$ cat config.mk
export PLATFORM = ihp-sg13g2
export DESIGN_NAME = adder_tree_pipe
export DESIGN_NICKNAME = d
export VERILOG_FILES = /design/src/rtl/adder_tree_pipe.sv
export SDC_FILE = /design/constraint.sdc
export NUM_CORES = 1
export LEC_CHECK = 0
export BUFFER_PORTS_ARGS = -buffer_cell sg13g2_buf_2
export CORE_MARGIN = 18
export CORE_UTILIZATION = 61
export DETAILED_ROUTE_END_ITERATION = 16
export PLACE_DENSITY = 0.88
export SLEW_MARGIN = 25
export SYNTH_ARGS = -nofsm -noshare
export SYNTH_HDL_FRONTEND = slang
export SYNTH_SLANG_ARGS = --single-unit
export TNS_END_PERCENT = 5
$ cat constraint.sdc
create_clock -name i_clk -period 2.6 [get_ports i_clk]
set_clock_uncertainty 0.2 [all_clocks]
set_input_delay 0.52 -clock i_clk [delete_from_list [all_inputs] [get_ports i_clk]]
set_output_delay 0.52 -clock i_clk [all_outputs]
set_load 0.01 [all_outputs]
$ cat src/rtl/adder_tree_pipe.sv
// Fully pipelined balanced adder tree: sums NUM_INPUTS operands at full precision,
// one register per tree level, with a valid bit shifted alongside the data.
module adder_tree_pipe #(
    parameter int unsigned  NUM_INPUTS = 3,
    parameter int unsigned  DATA_W     = 8,
    parameter bit           SIGNED     = 1'b0,
    localparam int unsigned LEVELS     = (NUM_INPUTS >= 2) ? $clog2(NUM_INPUTS) : 1,
    localparam int unsigned SUM_W      = DATA_W + $clog2(NUM_INPUTS)
) (
    input  logic                         i_clk,
    input  logic                         i_rst,
    input  logic                         i_en,
    input  logic                         i_valid,
    input  logic [NUM_INPUTS*DATA_W-1:0] i_data,
    output logic                         o_valid,
    output logic [SUM_W-1:0]             o_sum
);

    // Number of nodes remaining after lvl halving steps (level_count(0) = operand count).
    function automatic int unsigned level_count(int unsigned lvl);
        int unsigned n = NUM_INPUTS;
        for (int unsigned i = 0; i < lvl; i++) begin
            n = (n + 1) / 2;
        end
        return n;
    endfunction

    // Index of the first register of tree level lvl inside the flat node vector.
    function automatic int unsigned node_base(int unsigned lvl);
        int unsigned b = 0;
        for (int unsigned i = 0; i < lvl; i++) begin
            b += level_count(i + 1);
        end
        return b;
    endfunction

    localparam int unsigned TotalNodes = node_base(LEVELS);

    logic [SUM_W-1:0]            ext [NUM_INPUTS];
    logic [TotalNodes*SUM_W-1:0] nodes_d;
    logic [TotalNodes*SUM_W-1:0] nodes_q;
    logic [LEVELS-1:0]           valid_q;

    for (genvar k = 0; k < NUM_INPUTS; k++) begin : g_ext
        logic [DATA_W-1:0] op;
        assign op = i_data[k*DATA_W +: DATA_W];
        if (SIGNED) begin : g_sx
            assign ext[k] = SUM_W'($signed(op));
        end else begin : g_zx
            assign ext[k] = SUM_W'(op);
        end
    end

    for (genvar l = 0; l < LEVELS; l++) begin : g_lvl
        localparam int unsigned PrevCnt = level_count(l);
        localparam int unsigned Cnt     = level_count(l + 1);
        localparam int unsigned Base    = node_base(l);

        for (genvar j = 0; j < Cnt; j++) begin : g_node
            logic [SUM_W-1:0] a;
            logic [SUM_W-1:0] b;

            if (l == 0) begin : g_in
                assign a = ext[2*j];
                if (2*j + 1 < PrevCnt) begin : g_pair
                    assign b = ext[2*j+1];
                end else begin : g_odd
                    assign b = '0;
                end
            end else begin : g_prev
                localparam int unsigned PrevBase = node_base(l - 1);
                assign a = nodes_q[(PrevBase + 2*j)*SUM_W +: SUM_W];
                if (2*j + 1 < PrevCnt) begin : g_pair
                    assign b = nodes_q[(PrevBase + 2*j + 1)*SUM_W +: SUM_W];
                end else begin : g_odd
                    assign b = '0;
                end
            end

            // Unpaired operands add zero, giving a delay-only stage.
            assign nodes_d[(Base + j)*SUM_W +: SUM_W] = a + b;
        end
    end

    always_ff @(posedge i_clk) begin
        if (i_rst) begin
            nodes_q <= '0;
            valid_q <= '0;
        end else if (i_en) begin
            nodes_q <= nodes_d;
            valid_q <= LEVELS'({valid_q, i_valid});
        end
    end

    assign o_sum   = nodes_q[(TotalNodes-1)*SUM_W +: SUM_W];
    assign o_valid = valid_q[LEVELS-1];

endmodule

# [Word-level counts from Yosys, hierarchy flattened]
# Cells that the tools add are included.
[word_totals] regBits=30 input_bits=28 out_inout_bits=11 word_cells=4
[op_classes] n_addsub=2
[op_table] cell="adder 10 x 8 -> 10 bit" n=1
[op_table] cell="adder 8 x 8 -> 9 bit" n=1

# [Depth between registers and ports, before layout]
# Gate-level depths: netlist of run 1.
[depth] depth_word=1 mapped_depth=7

# [Least setup slack after synthesis of run 1]
# OpenSTA, ideal clock, no wires.
[synth_timing] kind="input to register" startpoint="input port i_data[8]" endpoint="register nodes_q[7]" arrival_ps=1295 setup_slack_ps=974 path_stages=7 path_buffers=0 cell_sequence="nand3_1 a21oi_1 a221oi_1 o21ai_1 a21o_1 a21o_1 nand4_1"
[synth_via] elab_chain_len=1
[synth_lines] item="start: declaration" line="14" rtl="input logic [NUM_INPUTS*DATA_W-1:0] i_data,"
[synth_lines] item="adder 8 x 8 -> 9 bit" line="81" rtl="assign nodes_d[(Base + j)*SUM_W +: SUM_W] = a + b;"
[synth_lines] item="end signal: assignment" line="90" rtl="nodes_q <= nodes_d;"
[synth_lines] item="end: declaration" line="41" rtl="logic [TotalNodes*SUM_W-1:0] nodes_q;"
# Every way passes these cells.
# A chain may end at the register's enable or synchronous reset.

# [Worst setup path in the final report of run 1]
[layout_timing] startpoint="register nodes_q[1]" endpoint="register nodes_q[28]"
[layout_via] elab_chain_len=1
[layout_lines] item="adder 10 x 8 -> 10 bit" line="81"
# Every way passes these cells.

==> flow_summary.json, run 1 <==
{
  "outcome": "finished clean",
  "io_buffers": 38,
  "clock-root-buffer": "buf_4",
  "grt_pass1_wl_mm": 9.26,
  "nNetsFinal": 335,
  "grt_max_degree": 9,
  "worstHoldPathType": "reg -> reg",
  "path_max_fanout": 5,
  "crit_chain": "or2_1, a221oi_1, o21ai_1, a221oi_1, a21oi_2, xnor2_1, o21ai_1",
  "wl_per_cell_um": 17.9,
  "syn2layout_area_growth_pct": 18.7,
  "rows": 19,
  "yosys-top-cells-count": "dfrbpq_1, a21oi_1, nor2_1",
  "drt-initial-drc-count": 94,
  "p_int_w": 0.000841,
  "metal3_length_mm": 2.42,
  "vias_per_cell": 5.32,
  "layout-drive-gt1-share_pct": 15.9,
  "p_comb_share_pct": 13.9,
  "synth_top_area_share_pct": 41.6,
  "fin_cells": 308,
  "dpl.cell_count": 296,
  "swShare_pct": 19.1,
  "worst_ir_drop_vdd_v": 0.00291,
  "grt_pass1_vias": 1695,
  "path_class": "reg -> reg",
  "drc_errors": 0,
  "worst_setup_path_start_kind": "flop",
  "drv_fanout": 0,
  "h-tree-depth": 3,
  "gr-usage-all-layers_pct": 6.79,
  "maxCapViolations": 0,
  "cp_top_family": "compound AO/OA/AOI/OAI gates",
  "p_switching_w": 0.000199,
  "initial_core_util_pct": 63.9,
  "antenna_found_initial": 0,
  "worst_pin_slew_ns": 0.271,
  "power.density_mw_per_mm2": 257,
  "whs_path_depth": 2,
  "fmaxAchievable_mhz": 593,
  "slew_headroom_pct": 89.2,
  "cts_setup_buffers": 0,
  "rsz0062_at_grt": "no",
  "synth-seq-area-share_pct": 41.6,
  "critPathArrivalTime_ns": 1.58,
  "cp.buffers_inverters": 0,
  "synth_top_flop_cell": "dfrbpq_1",
  "routabilityCongestion": 0.506,
  "wl_mm": 5.50,
  "yosys.area.top_type": "dfrbpq_1",
  "io_pins": 39,
  "setup_tns_ns": 0,
  "cts_tree": "done",
  "die_h_um": 111,
  "synth_area_leaders": "dfrbpq_1, xnor2_1, a21oi_1, nor2_1, nand2_1",
  "netlist_instances": 238,
  "dieArea_mm2": 0.0123,
  "p_leak_nw": 100,
  "r2r_cells": 7,
  "cts_buffers": 9,
  "end_kind": "flop",
  "cts_sinks": 29,
  "antenna_cells": 0,
  "period_share_pct": 64.9,
  "yosysUniqueCellTypes": 25,
  "critical_path_required_ns": 2.49,
  "metal2_length_mm": 2.96,
  "path_depth": 7,
  "synth-seq-cells": 29,
  "vias": 1638,
  "dieWidth_um": 111,
  "synth.most_common_cell": "dfrbpq_1",
  "hold_viol": 0,
  "clock_latency_ns": 0.22,
  "cts.clk_slew.worst_paths_ns": 0.04,
  "coreArea_mm2": 0.00534,
  "tap_cells": 0,
  "critPathSlowestCell": "a221oi_1",
  "cts-resized-gates": 0,
  "cts_buffer_depth": 2,
  "avgSynthCellArea_um2": 14.3,
  "slowest_delay_ns": 0.26,
  "ys_warn_count": 1,
  "finalMaxSlewViolations": 0,
  "pwr-share-clk_pct": 22.8,
  "dr_wl_metal4_um": 109,
  "synth_area_mm2": 0.00341,
  "setup_violations": 0,
  "hpwl_mm": 4.39,
  "overflow": 0,
  "cts_hold_buf": 0,
  "dr.pass1.iters": 4,
  "antenna_left": 0,
  "seqPwrFrac_pct": 63.3,
  "min_period_ns": 1.69
}
-- cell type report --
cell class                      instances  area, um^2
Tie cell                               29         210
Inverter                                7        38.1
Fill cell                             258        1290
Multi-Input combinational cell        182        1810
Sequential cell                        29        1420
Timing Repair Buffer                   49         425
Clock inverter                          3        16.3
Clock buffer                            9         131
-- power by group through the flow --
stage          clock network, W  logic [W]  registers, W
2_1_floorplan                 0   0.000105      0.000660
3_3_place_gp                  0   0.000139      0.000664
3_5_place_dp                  0   0.000143      0.000665
5_1_grt                0.000260   0.000162      0.000662
4_1_cts                0.000243   0.000144      0.000659
6_report               0.000237   0.000144      0.000659
-- kinds of logic after synthesis --
logic type	synth area share (%)
AO/OA/AOI/OAI	15.2
XOR/XNOR	11.5
buffers and inverters	5.16
flip-flops	41.6
multiplexers	1.06
other	0.213
AND/OR/NAND/NOR	25.3
-- layer usage --
| metal | GRT usage [%] | share of wire (%) | vias up |
|---|---|---|---|
| Metal3 | 10.5 | 44 | 22 |
| Metal1 | - | - | 922 |
| Metal2 | 17.6 | 54 | 694 |
| Metal5 | 0 | 0 | - |
| Metal4 | 0 | 2.0 | 0 |
-- sequential cells by signal (all words and copies together), names as in the netlist --
name / cells
nodes_q: 27
valid_q: 2
-- worst paths after layout --
check | from | end | slack [ns]
max | nodes_q[1] | nodes_q[28] | 0.91
min | nodes_q[28] | nodes_q[28] | 0.09
max reg2reg | nodes_q[1] | nodes_q[28] | 0.91
min reg2reg | nodes_q[28] | nodes_q[28] | 0.09
-- worst min-delay path, stage by stage (launching register included) --
cell,delay [ns]
dfrbpq_1,0.18
nand3b_1,0.04
o21ai_1,0.04
-- through the flow --
| stage | instance area, um^2 | power [W] | util, % | hold WS [ns] | setup slack (ns) |
|---|---|---|---|---|---|
| 2_1_floorplan | 3620 | 0.000764 | - | 0.0695 | 0.974 |
| 3_3_place_gp | 3900 | 0.000803 | 73.0 | 0.0850 | 0.800 |
| 3_5_place_dp | 3900 | 0.000808 | 73.0 | 0.0858 | 0.768 |
| 4_1_cts | 4050 | 0.00105 | 75.8 | 0.0979 | 0.918 |
| 5_1_grt | 4050 | 0.00108 | 75.8 | 0.130 | 0.753 |
| 6_report | 4050 | 0.00104 | 75.8 | 0.0939 | 0.913 |
-- cells in the final DEF, fill, tap and decap left out --
cell type	Yosys	layout
and2_2	1	1
nor2_1	26	26
a22oi_1	3	3
buf_1	19	11
nand2_1	21	21
or2_1	3	3
and2_1	5	5
nor4_1	1	1
a21oi_1	26	26
buf_2	0	38
nand4_1	3	3
nor3_1	5	5
a21oi_2	1	1
xor2_1	3	3
nor2b_1	12	12
inv_1	7	10
a21o_1	4	4
dfrbpq_1	29	29
nand3b_1	6	6
o21ai_1	14	14
xnor2_1	24	24
mux2_1	2	2
a221oi_1	4	4
tiehi	1	29
buf_4	0	9
nand3_1	6	6
nand2b_1	12	12
No activity file was read; power rests on OpenSTA's default activity.
==> run 2: changes to the inputs <==
ABC_AREA = 1   (was default)
CORE_UTILIZATION = 49   (was 61)
PLACE_DENSITY = 0.77   (was 0.88)
clock period = 1.36 ns   (was 2.6 ns; I/O delays follow)
==> run 2 against run 1 <==
The flow now finishes with violations (negative setup slack). Sequential power up 91%. Critical path type unchanged. Die area up 6.2%. Critical endpoint unchanged. Synthesized cell count down 16%. Register-to-register slack worse by 1.0 ns.
==> flow_summary.json, run 2 <==
{
  "worst_setup_path_start_kind": "flop",
  "die_h_um": 114,
  "cts.clk_slew.worst_paths_ns": 0.04,
  "power.total_w": 0.00201,
  "slew_headroom_pct": 93.1,
  "outcome": "finished, violations left",
  "regMostFlops": "nodes_q",
  "ys_warn_count": 1,
  "avgSynthCellArea_um2": 15.1,
  "synth_comb_area_leader": "compound AO/OA/AOI/OAI gates",
  "yosys-top-cells-count": "o21ai_1, a21oi_1, dfrbpq_1",
  "largestRegisters": "nodes_q: 27 flops, valid_q: 2 flops",
  "end_kind": "flop",
  "dieWidth_um": 114,
  "synth_top_area_share_pct": 47.4,
  "coreArea_mm2": 0.00588,
  "whs_path_depth": 3,
  "critPathArrivalTime_ns": 1.37,
  "maxCapViolations": 0,
  "largest_reg_flops": 27,
  "wl_mm": 5.70,
  "finalMaxSlewViolations": 0,
  "gr-usage-all-layers_pct": 5.88,
  "r2r-start": "nodes_q[0]",
  "synth_xor_xnor_area_share_pct": 12.1,
  "rows": 20,
  "path_class": "reg -> reg",
  "antenna_left": 0,
  "worst_ir_drop_vdd_v": 0.00473,
  "p_leak_nw": 141,
  "rsz0062_at_grt": "yes",
  "power.density_mw_per_mm2": 498,
  "synth_top_flop_cell": "dfrbpq_1",
  "yosys.area.top_type": "dfrbpq_1",
  "worstHoldPathType": "in -> reg",
  "vias": 1594,
  "p_int_w": 0.00163,
  "swShare_pct": 19.3,
  "path_max_fanout": 2,
  "critical_path_required_ns": 1.25,
  "h-tree-depth": 3,
  "fmaxAchievable_mhz": 675,
  "clock_latency_ns": 0.21,
  "cts_buffer_depth": 2,
  "antenna_cells": 0,
  "worstHoldStart": "i_data[23]",
  "vias_per_cell": 4.98,
  "syn2layout_area_growth_pct": 34.9,
  "cts_tree": "done",
  "hold_viol": 0,
  "worst_pin_slew_ns": 0.174,
  "p_comb_share_pct": 14.9,
  "synthSimpleGateAreaFrac_pct": 14.4,
  "layout_commonest_cell": "buf_1",
  "overflow": 0,
  "synth_compound_area_share_pct": 19.1,
  "holdWs_ns": 0.0238,
  "grt_pass1_vias": 1460,
  "synth.most_common_cell": "o21ai_1",
  "fill_cells": 279,
  "setup_violations": 7,
  "synth_area_leaders": "dfrbpq_1, o21ai_1, a21oi_1, nand2_1, xnor2_1",
  "regArea_mm2": 0.00143,
  "crit_start": "nodes_q[0]",
  "dieArea_mm2": 0.0130,
  "setup_tns_ns": -0.555,
  "tap_cells": 0,
  "min_period_ns": 1.48,
  "dpl.cell_count": 281,
  "cts_buffers": 9,
  "pwr-share-clk_pct": 22.4,
  "synth_area_mm2": 0.00300,
  "drt-initial-drc-count": 93,
  "grt_use_metal2_pct": 16.3,
  "dr.pass1.iters": 4,
  "synthMuxAreaShare_pct": 0,
  "worst_slack_ns": -0.122,
  "seqPwrFrac_pct": 62.6,
  "fin_util_pct": 68.8,
  "period_share_pct": 109,
  "netlist_instances": 199,
  "p_switching_w": 0.000389,
  "gr-usage-metal4_pct": 0,
  "layout-drive-gt1-share_pct": 22.8,
  "synth-seq-cells": 29,
  "io_pins": 39,
  "antenna_found_initial": 0,
  "wl_per_cell_um": 17.8,
  "routabilityCongestion": 0.491,
  "yosysUniqueCellTypes": 16,
  "clock-root-buffer": "buf_4",
  "use_metal3_pct": 8.19,
  "grt.busiest_layer": "Metal2",
  "r2r_cells": 12,
  "violations": "negative setup slack",
  "grt_pass1_wl_mm": 8.18,
  "cts_sinks": 29,
  "fin_cells": 320,
  "hpwl_mm": 3.99,
  "final_cell_mix": "buf_1, buf_2, o21ai_1",
  "io_buffers": 38,
  "synth-seq-area-share_pct": 47.4,
  "initial_core_util_pct": 51.0,
  "grt_max_degree": 9,
  "drv_fanout": 0,
  "multiInputGateArea_mm2": 0.00138,
  "drc_errors": 0,
  "nNetsFinal": 347
}
==> run 2: cell types whose count changed after synthesis, moves of 9 or more <==
cell	before	now
xor2_1	3	12
nand2_2	0	10
nor2_1	26	1
xnor2_1	24	13
o21ai_1	14	32
nor2b_1	12	1
==> run 2: area by class of cell <==
cell class                 instances  area share [%]
clock buffer                       9            3.23
multi-input combinational        138            34.2
inverter                          13            1.75
tie                               29            5.21
clock inverter                     3           0.404
sequential                        29            35.3
timing repair buffer              99            19.9
==> run 2: cells by family (layout without fill, tap and decap cells) <==
logic type / count (synthesis) / after routing
buffers and inverters: 31 / 124
flip-flops: 29 / 29
XOR/XNOR: 25 / 25
AND/OR/NAND/NOR: 50 / 50
AO/OA/AOI/OAI: 63 / 63
other: 1 / 29
==> run 2: per-layer routing <==
layer | wire (um) | part of all wire (%) | up-vias
Metal1 | - | - | 877
Metal2 | 3170 | 56 | 667
Metal3 | 2240 | 39 | 50
Metal4 | 288 | 5.1 | 0
Metal5 | 0 | 0 | -
==> run 2: final timing paths <==
| check | end | slack, ns |
|---|---|---|
| max | nodes_q[28] | -0.12 |
| max reg2reg | nodes_q[28] | -0.12 |
| min | nodes_q[17] | 0.02 |
| min reg2reg | valid_q[0] | 0.10 |
==> run 2: worst max-delay path, cell delays in order (launching register included) <==
cell and delay [ns]:
dfrbpq_2 0.19, nand2_2 0.07, o21ai_1 0.14, nand2_1 0.10, nand2_2 0.05, nand2_2 0.05, nand3_1 0.06, nand3_1 0.10
nand2b_2 0.05, nand3_1 0.11, nand2_2 0.07, xnor2_1 0.10, a21oi_1 0.08
==> run 2: power groups by stage <==
stage | clock (W) | sequential (W) | combinational (W)
3_3_place_gp | 0 | 0.00127 | 0.000266
3_5_place_dp | 0 | 0.00127 | 0.000274
6_report | 0.000452 | 0.00126 | 0.000300
4_1_cts | 0.000464 | 0.00126 | 0.000281
2_1_floorplan | 0 | 0.00126 | 0.000183
5_1_grt | 0.000500 | 0.00127 | 0.000337
==> run 2: what timing repair did <==
item                                    4_1_cts  5_1_grt
hold buffers                                  1        0
resized for setup                             3        2
endpoints found under the setup margin        2        4
endpoints found under the hold margin         1        0
setup buffers                                 6       20
pin swaps                                     2        4
==> run 2: per-stage QoR <==
step | instance area, um^2 | setup slack [ns]
finish | 4040 | -0.122
global route | 4040 | -0.205
global placement | 3680 | -0.0655
detailed placement | 3680 | -0.0959
floorplan | 3210 | -0.000248
CTS | 3890 | -0.0230
==> run 3: changes to the inputs <==
CORE_MARGIN = 35   (was 18)
TNS_END_PERCENT = 10   (was 5)
==> run 3 against run 2 <==
The run still ends with negative setup slack unresolved. Die area is 68% higher. Wire length rose by 3.5%. Combinational power is 3% lower. Sequential share of layout area up 0.81 points. Register-to-register slack improved by 0.08 ns. First-iteration DRC count fell by 35%. Total power shrank 0.47%. Non-clock buffer count down 13. Global-route usage fell by 2.0 points. Final area shrank 2.4%. Count of clock-buffer cells in the layout did not move.
==> flow_summary.json, run 3 (same netlist as run 2, synthesis figures left out) <==
{
  "worst_ir_drop_vdd_v": 0.00865,
  "grt_pass1_vias": 1563,
  "cts_sinks": 29,
  "period_share_pct": 103,
  "fin_area_mm2": 0.00395,
  "crit_start": "nodes_q[12]",
  "final_cell_mix": "buf_1, buf_2, o21ai_1",
  "h-tree-depth": 3,
  "hpwl_mm": 4.72,
  "metal2_length_mm": 2.99,
  "layout-drive-gt1-share_pct": 23.1,
  "drv_fanout": 0,
  "clock_latency_ns": 0.21,
  "seqPwrFrac_pct": 62.9,
  "wl_per_cell_um": 19.2,
  "vias_per_cell": 4.85,
  "violations": "negative setup slack",
  "outcome": "finished, violations left",
  "power.density_mw_per_mm2": 508,
  "worstHoldPathType": "in -> reg",
  "critical_path_required_ns": 1.25,
  "p_switching_w": 0.000384,
  "overflow": 0,
  "dieWidth_um": 148,
  "dr.pass1.iters": 4,
  "place_area_mm2": 0.00365,
  "slew_headroom_pct": 93.4,
  "tap_cells": 0,
  "largestRegisters": "nodes_q: 27 flops, valid_q: 2 flops",
  "hold_viol": 0,
  "gr-usage-all-layers_pct": 3.86,
  "setup_tns_ns": -0.0815,
  "pwr-share-clk_pct": 22.5,
  "maxCapViolations": 0,
  "grt_pass1_wl_mm": 9.46,
  "worst_setup_path_start_kind": "flop",
  "largest_reg_flops": 27,
  "setup_violations": 3,
  "swShare_pct": 19.2,
  "io_pins": 39,
  "nNetsFinal": 334,
  "initial_core_util_pct": 53.6,
  "path_max_fanout": 3,
  "worst_slack_ns": -0.0473,
  "dr_wl_metal4_um": 208,
  "regMostFlops": "nodes_q",
  "clock-root-buffer": "buf_4",
  "rsz0062_at_grt": "yes",
  "cts_buffer_depth": 2,
  "cts.clk_slew.worst_paths_ns": 0.04,
  "grt_max_degree": 9,
  "worstHoldStart": "i_data[18]",
  "metal3_length_mm": 2.70,
  "drc_errors": 0,
  "finalMaxSlewViolations": 0,
  "rows": 19,
  "syn2layout_area_growth_pct": 31.7,
  "die_h_um": 148,
  "p_comb_share_pct": 14.6,
  "path_class": "reg -> reg",
  "fmaxAchievable_mhz": 711,
  "vias": 1489,
  "wl_mm": 5.90,
  "cts_buffers": 9,
  "min_period_ns": 1.41,
  "cts_tree": "done",
  "r2r-start": "nodes_q[12]",
  "end_kind": "flop",
  "p_int_w": 0.00162,
  "coreArea_mm2": 0.00558,
  "antenna_cells": 0,
  "dieArea_mm2": 0.0220,
  "layout_commonest_cell": "buf_1",
  "worst_pin_slew_ns": 0.166,
  "antenna_left": 0,
  "critPathArrivalTime_ns": 1.29,
  "p_leak_nw": 123,
  "drt-initial-drc-count": 60,
  "antenna_found_initial": 0,
  "routabilityCongestion": 0.514,
  "io_buffers": 38
}
run 3: changes by cell type in the layout (fill, tap and decap cells not counted), sizes merged:
cell and change:
buf -13
run 3: final timing paths:
path | slack, ns | end | depth (start not counted)
min | 0.03 | nodes_q[12] | 3
max reg2reg | -0.05 | nodes_q[28] | 11
max | -0.05 | nodes_q[28] | 11
min reg2reg | 0.10 | valid_q[0] | 2
run 3: layout make-up:
class                   instances  area [um^2]
flip-flops and latches         29         1430
inverters                      13         70.8
fillers                       286         1640
clock buffers                   9          131
multi-input cells             138         1380
repair buffers                 86          708
clock inverters                 3         16.3
tie cells                      29          210
run 3: worst max-delay path: stages (launching register included):
cell	delay, ns
dfrbpq_1	0.21
xor2_1	0.15
nand2_1	0.10
nand2_2	0.05
nand2_2	0.05
nand3_1	0.06
nand3_1	0.09
nand2b_2	0.05
nand3_1	0.10
nand2_2	0.06
xnor2_1	0.09
a21oi_1	0.08
run 3: routing by layer:
metal   GRT usage [%]  share of wire, %  up-vias
Metal3           6.39                46       37
Metal5              0                 0        -
Metal4              0               3.5        0
Metal2           9.33                51      602
Metal1              -                 -      850
run 3: power groups by stage:
| stage | Sequential, W | Combinational [W] | Clock [W] |
|---|---|---|---|
| after floorplan | 0.00126 | 0.000183 | 0 |
| after global placement | 0.00127 | 0.000265 | 0 |
| final | 0.00126 | 0.000292 | 0.000451 |
| after CTS | 0.00126 | 0.000289 | 0.000464 |
| after global routing | 0.00127 | 0.000331 | 0.000499 |
| after detailed placement | 0.00127 | 0.000273 | 0 |
run 3: metrics by stage:
step           power, W  utilization (%)  cells  setup slack [ns]  hold slack (ns)
2_1_floorplan   0.00145                -    227         -0.000248           0.0742
3_3_place_gp    0.00153             65.3    277           -0.0635           0.0789
3_5_place_dp    0.00154             65.3    277            -0.123           0.0947
4_1_cts         0.00201             70.7    308          -0.00132           0.0199
5_1_grt         0.00210             70.7    307            -0.216           0.0173
6_report        0.00200             70.7    307           -0.0473           0.0291
run 3: repair_timing:
| item | 4_1_cts | 5_1_grt |
|---|---|---|
| gates resized for setup | 2 | 3 |
| hold buffers | 1 | 0 |
| endpoints found under the hold margin | 1 | 0 |
| pin swaps | 2 | 2 |
| gates cloned | 0 | 0 |
| setup buffers | 18 | 1 |
| setup endpoints to repair | 1 | 8 |
